## config.mk

```make
export PLATFORM = ihp-sg13g2
export DESIGN_NAME = if_fetch_unit
export DESIGN_NICKNAME = d
export VERILOG_FILES = /design/src/rtl/if_fetch_unit_pkg.sv /design/src/rtl/if_fetch_unit_register.sv /design/src/rtl/if_fetch_unit.sv
export SDC_FILE = /design/constraint.sdc
export NUM_CORES = 1
export LEC_CHECK = 0
export BUFFER_PORTS_ARGS = -buffer_cell sg13g2_buf_4
export CAP_MARGIN = 10
export CORE_MARGIN = 18
export CORE_UTILIZATION = 42
export CTS_CLUSTER_SIZE = 8
export DETAILED_ROUTE_END_ITERATION = 8
export GPL_TIMING_DRIVEN = 0
export PLACE_DENSITY = 0.6
export SKIP_CTS_REPAIR_TIMING = 1
export SYNTH_ARGS = -nofsm -noshare
export SYNTH_HDL_FRONTEND = slang
export SYNTH_SLANG_ARGS = --single-unit
```

## constraint.sdc

```tcl
create_clock -name clk -period 5 [get_ports clk]
set_clock_uncertainty 0.2 [all_clocks]
set_input_delay 1 -clock clk [delete_from_list [all_inputs] [get_ports clk]]
set_output_delay 1 -clock clk [all_outputs]
set_load 0.02 [all_outputs]
```

## src/rtl/if_fetch_unit_pkg.sv

```systemverilog
// Shared types for the LC-3b instruction-fetch stage: machine word,
// fetch state encoding and an address-alignment helper.
package if_fetch_unit_pkg;

   typedef logic [15:0] lc3b_word;

   typedef enum logic [1:0] {
      FETCH = 2'b00,
      HOLD  = 2'b01,
      DRAIN = 2'b10
   } lc3b_fetch_state;

   function automatic lc3b_word word_align(input lc3b_word addr);
      return {addr[15:1], 1'b0};
   endfunction

endpackage

```

## src/rtl/if_fetch_unit_register.sv

```systemverilog
// Generic load-enabled register with asynchronous active-high reset,
// used for the fetch PC, redirect target and hold buffer.
module register #(
   parameter int               WIDTH     = 16,
   parameter logic [WIDTH-1:0] RESET_VAL = '0
) (
   input  logic             clk,
   input  logic             reset,
   input  logic             load,
   input  logic [WIDTH-1:0] d,
   output logic [WIDTH-1:0] q
);

   // state update
   always_ff @(posedge clk or posedge reset) begin
      if (reset)
         q <= RESET_VAL;
      else if (load)
         q <= d;
      else
         q <= q;
   end

endmodule

```

## src/rtl/if_fetch_unit.sv

```systemverilog
// LC-3b instruction-fetch stage: owns the fetch PC, drives the imem read port
// and feeds the IF/ID latch, inserting bubbles when no instruction is ready.
module if_fetch_unit
   import if_fetch_unit_pkg::*;
#(
   parameter lc3b_word RESET_PC = 16'h0000,
   parameter lc3b_word NOP_WORD = 16'h0000
) (
   input  logic     clk,
   input  logic     reset,
   output logic     imem_read,
   output lc3b_word imem_address,
   input  logic     imem_resp,
   input  lc3b_word imem_rdata,
   input  logic     stall,
   input  logic     redirect,
   input  lc3b_word redirect_pc,
   output logic     if_id_load,
   output lc3b_word if_id_ir,
   output lc3b_word if_id_pc,
   output logic     if_id_inject_nop
);

   lc3b_fetch_state state, next_state;
   logic            started;

   lc3b_word pc, pc_next, pc_plus2, target, redirect_target;
   lc3b_word hold_ir, hold_pc;
   logic     pc_load, target_load, hold_load;
   logic     hold_valid, hold_valid_load, hold_valid_next;

   assign pc_plus2        = pc + 16'd2;
   assign redirect_target = word_align(redirect_pc);

   register #(.WIDTH(16), .RESET_VAL(RESET_PC)) pc_reg (
      .clk(clk), .reset(reset), .load(pc_load), .d(pc_next), .q(pc));

   register #(.WIDTH(16), .RESET_VAL(16'h0000)) target_reg (
      .clk(clk), .reset(reset), .load(target_load), .d(redirect_target), .q(target));

   register #(.WIDTH(16), .RESET_VAL(16'h0000)) hold_ir_reg (
      .clk(clk), .reset(reset), .load(hold_load), .d(imem_rdata), .q(hold_ir));

   register #(.WIDTH(16), .RESET_VAL(16'h0000)) hold_pc_reg (
      .clk(clk), .reset(reset), .load(hold_load), .d(pc_plus2), .q(hold_pc));

   register #(.WIDTH(1), .RESET_VAL(1'b0)) hold_valid_reg (
      .clk(clk), .reset(reset), .load(hold_valid_load), .d(hold_valid_next), .q(hold_valid));

   // started keeps the read request low until the first edge after reset
   always_ff @(posedge clk or posedge reset) begin
      if (reset) begin
         state   <= FETCH;
         started <= 1'b0;
      end else begin
         state   <= next_state;
         started <= 1'b1;
      end
   end

   // next-state, datapath enables and IF/ID outputs
   always_comb begin
      next_state       = state;
      pc_load          = 1'b0;
      pc_next          = pc_plus2;
      target_load      = 1'b0;
      hold_load        = 1'b0;
      hold_valid_load  = 1'b0;
      hold_valid_next  = 1'b0;
      imem_read        = 1'b0;
      imem_address     = pc;
      if_id_load       = 1'b0;
      if_id_ir         = NOP_WORD;
      if_id_pc         = 16'h0000;
      if_id_inject_nop = 1'b1;
      if (started) begin
         if_id_load = ~stall;
         case (state)
            FETCH: begin
               imem_read = 1'b1;
               if (imem_resp) begin
                  pc_load = 1'b1;
                  if (redirect) begin
                     pc_next = redirect_target;
                  end else if (!stall) begin
                     if_id_ir         = imem_rdata;
                     if_id_pc         = pc_plus2;
                     if_id_inject_nop = 1'b0;
                  end else begin
                     hold_load       = 1'b1;
                     hold_valid_load = 1'b1;
                     hold_valid_next = 1'b1;
                     next_state      = HOLD;
                  end
               end else if (redirect) begin
                  target_load = 1'b1;
                  next_state  = DRAIN;
               end else begin
                  next_state = FETCH;
               end
            end
            HOLD: begin
               // a redirect kills the buffered word even when the latch is free
               if (redirect) begin
                  pc_load         = 1'b1;
                  pc_next         = redirect_target;
                  hold_valid_load = 1'b1;
                  next_state      = FETCH;
               end else if (!stall) begin
                  if (hold_valid) begin
                     if_id_ir         = hold_ir;
                     if_id_pc         = hold_pc;
                     if_id_inject_nop = 1'b0;
                  end else begin
                     if_id_inject_nop = 1'b1;
                  end
                  hold_valid_load = 1'b1;
                  next_state      = FETCH;
               end else begin
                  next_state = HOLD;
               end
            end
            DRAIN: begin
               imem_read = 1'b1;
               if (imem_resp) begin
                  pc_load    = 1'b1;
                  pc_next    = redirect ? redirect_target : target;
                  next_state = FETCH;
               end else if (redirect) begin
                  target_load = 1'b1;
               end else begin
                  next_state = DRAIN;
               end
            end
            default: begin
               next_state = FETCH;
            end
         endcase
      end else begin
         if_id_load = 1'b0;
      end
   end

endmodule

```

# == Word level (Yosys, flattened, before mapping) ==
# Index checks and enable logic that the tools add are counted.
# op_classes
add_sub_neg,1
n_mul,0
n_div,0
order_cmp,0
n_eq_ne,5
shifts,0
n_mux,57
n_bitwise,1
n_reduce_logical,3
# op_table
operator,n
$mux 16,19
$pmux 16 s2,2
$pmux 16 s3,1
$mux 1,25
$add 16x2->16 const B,1
$mux 2,6
$ne 3x3->1 const B,3
$pmux 1 s2,3
$pmux 2 s3,1
$reduce_and 4->1,1
$eq 2x1->1 const B,1
$eq 2x2->1 const B,1
$logic_not 2->1,1
$reduce_or 2->1,1
$not 1->1,1
# totals
register_bits,67
latchBits,0
ramBits,0
romBits,0
inputBits,37
n_memories,0

# == Longest topological paths before layout ==
# logic_depth
depth_word,6
depth_mapped,8
depth_no_buf,5

# == Modules after synthesis ==
# A second synthesis with hierarchy kept.
# hier_totals
cells_unflattened,442
area_unflattened_um2,7809.9
# by_module_without_submodules
module,n_inst,cells_each,area_per_inst_um2
register at hold_ir_reg ...,4,35,1181.2
if_fetch_unit,1,299,3012.6
register at hold_valid_reg,1,3,72.6

# == Least setup slack after synthesis ==
# No wires, ideal clock.
# synth_path
path_kind,input to output
startpoint,input port redirect
endpoint,output port if_id_pc[6]
arrival_ns,1.829
path_slack_ns,1.971
stages,7
path_buffers,3
cell_sequence,buf_4 nor3_1 and3_1 buf_1 buf_2 a22oi_1 nor2_1
# synth_via
elab_chain_cells,4
# synth_lines
element,line,rtl
start: declaration,if_fetch_unit.sv:16,"input logic redirect,"
$mux 16,if_fetch_unit.sv:83,if (redirect) begin
$mux 16,if_fetch_unit.sv:81,if (imem_resp) begin
$pmux 16 s2 *,if_fetch_unit.sv:78,case (state)
$mux 16 *,if_fetch_unit.sv:76,if (started) begin
end: declaration,if_fetch_unit.sv:20,"output lc3b_word if_id_pc,"
# Every way passes the cells marked *; elsewhere a longest branch is shown, timed or not.

# == Final worst setup path ==
# layout_path
startpoint,input port imem_resp
endpoint,output port if_id_ir[14]
# layout_via
elab_chain_cells,3
# layout_lines
element,line,rtl
start: declaration,if_fetch_unit.sv:13,"input logic imem_resp,"
$mux 16,if_fetch_unit.sv:81,
$pmux 16 s2,if_fetch_unit.sv:78,
$mux 16,if_fetch_unit.sv:76,
end: declaration,if_fetch_unit.sv:19,"output lc3b_word if_id_ir,"
# Every way passes these cells.

==> impl_metrics.ini <==
[floorplanning]
design.portCount = 88
rows = 34
die-area_mm2 = 0.0275
dieHeight_um = 166
fp.dieW_um = 166
start_util_pct = 42.6
fp.coreArea_mm2 = 0.0166
well_tap_count = 0

[cts]
cts_tree = done
clkTransAtPathRegs_ps = 30
clk_path_buf_depth = 2
cts_max_level = 4
cts-root-buf = buf_4
clock_sinks = 67
cts_buffers = 17
clk_latency_ps = 340

[sta]
drv_slew = 0
maxSlewHeadroom_pct = 81.2
rsz0062_at_grt = no
hold_viol_final = 0
setup-tns-final_ps = 0
fin_crit_ps = 3600
setup_violations = 0
timing.fmax_ghz = 0.278
whs_ps = 107
final_min_period_over_clock_period_pct = 72.0
drv_fanout = 1
tightest_slew_ps = 472

[global_routing]
grt_pass1_vias = 3834
grt.overflow.total = 0
antenna_found_initial = 0
grt_max_degree = 17
track_usage_pct = 8.65
grt_pass1_wl_mm = 26.8

[route]
dr_total_vias = 3668
wl_metal2_mm = 8.71
wl_metal3_mm = 7.80
firstDrtPassIters = 4
routedWlPerCell_um = 29.7
routed.top_layer = Metal5
routed_wl_mm = 17.2
drcViolationCount = 0
via_per_inst = 6.35
drtIter0Drc = 246
dr_wl_metal4_um = 654
antenna_left = 0

[setup_path]
worstSetupStartpointType = primary input
critical_path_peak_fanout = 8
worstSetupPathType = primary input to output pin
crit_start = imem_resp
arrival_ps = 2400
cp-end-kind = output pin
cp.required_ps = 3800
r2r-start = state[0]

[synthesis]
syn_area_mm2 = 0.00706
syn_area_per_cell_um2 = 16.6
netlist_instances = 426
synth_fp_nets = 463
synthFlopType = dfrbpq_1
yosys_warnings = 1
ys_types = 29
ys_seq_elements = 67
ys_seq_area_share_pct = 46.5

[place]
place_congestion = 0.522
port_buffers = 85
dp_hpwl_mm = 13.8
dp.cells = 548

[finish]
nets = 604
fin_cells = 578
diodes = 0
area_delta_synth_final_pct = 27.8
drive_above_1_share_pct = 23.2

[job]
maxCapViolations = 0

[pwr]
power_mw = 1.85
ir_drop_uv = 2590
power_leakage_nw = 532
power_density_mw_per_mm2 = 205

[run_status]
status = complete, but fails checks
violations = max-fanout violations

[hold_path]
hold_start = hold_pc_reg.q[5]
hold_path.class = register to register
[placed cells by master (no fill, tap or decap), drive strengths merged]
master / instances
buf: 183
dfrbpq: 67
nor2: 50
mux2: 43
o21ai: 39
a22oi: 35
inv: 26
a21oi: 26
nand2: 20
nand3: 11
nand2b: 11
xnor2: 10
nand4: 9
nor4: 7
xor2: 6
and2: 6
nor3: 5
a21o: 5
nor2b: 4
a221oi: 4
and4: 3
or2: 3
nand3b: 2
and3: 2
tiehi: 1
[worst paths after layout]
check,slack (ps),cells past startpoint,to
hold / removal,110,2,hold_pc_reg.q[5]
hold reg to reg,110,2,hold_pc_reg.q[5]
setup reg to reg,3170,8,pc_reg.q[15]
min in group asynchronous,890,3,hold_pc_reg.q[10]
setup / recovery,1400,10,if_id_ir[14]
max in group asynchronous,3120,5,hold_pc_reg.q[2]
[final cells by class]
| type | count | area [um^2] |
|---|---|---|
| Timing Repair Buffer | 122 | 1500 |
| Multi-Input combinational cell | 301 | 3290 |
| Tie cell | 1 | 7.26 |
| Clock buffer | 17 | 392 |
| Sequential cell | 67 | 3280 |
| Inverter | 13 | 70.8 |
| Fill cell | 938 | 7570 |
| Clock inverter | 13 | 70.8 |
| Buffer | 44 | 415 |
[stage by stage]
stage               setup slack, ps  utilization, %  cell area (um^2)
finish                         1400            54.4              9030
global route                   1260            54.4              9030
CTS                            1370            54.4              9030
detailed placement             1370            51.6              8570
global placement               1710            50.0              8300
floorplan                      1970               -              7060
[worst max-delay path, cell delays in order]
cell,delay (ps)
buf_4,80
nor2b_1,240
and2_1,150
buf_2,90
buf_1,190
buf_2,150
buf_1,170
a22oi_1,120
nor2_1,90
buf_4,120
[cells in the mapped netlist (4+ instances only)]
library cell / number / area, um^2
inv_1: 13 / 70.8
nand3_1: 11 / 99.8
nand2_1: 20 / 145
nor2_1: 50 / 363
dfrbpq_1: 67 / 3280
nand2b_1: 11 / 99.8
and2_1: 6 / 54.4
xor2_1: 6 / 87.1
nor4_2: 4 / 87.1
mux2_1: 43 / 780
a221oi_1: 4 / 58.1
a21oi_1: 26 / 236
o21ai_1: 39 / 354
buf_2: 23 / 209
xnor2_1: 10 / 145
buf_1: 16 / 116
nor3_1: 5 / 45.4
a22oi_1: 35 / 380
a21o_1: 5 / 63.5
nor2b_1: 4 / 36.3
nand4_1: 9 / 98.0
[kinds of logic after synthesis]
family                    after synthesis  share of synthesized area (%)
and+or+nand+nor                       133                           16.8
AOI/OAI and AO/OA                     109                           15.4
DFF                                    67                           46.5
buffers and inverters                  57                           6.89
muxes                                  43                           11.0
xor gates and xnor gates               16                           3.29
other                                   1                          0.103
[registers in the layout, indices dropped and copies added (netlist names)]
name,flops
target_reg.q,15
pc_reg.q,16
state,2
hold_pc_reg.q,16
started,1
hold_valid_reg.q,1
hold_ir_reg.q,16
[layer usage]
metal   track usage [%]  vias to the layer above
Metal1                -                     1844
Metal2             21.4                     1730
Metal3             13.8                       92
Metal4            0.396                        2
Metal5                0                        -
[where the power goes]
part           switching (mW)  internal (mW)
clock network           0.164          0.249
logic                   0.216          0.208
registers              0.0702          0.941
No activity file was read; power rests on OpenSTA's default activity.
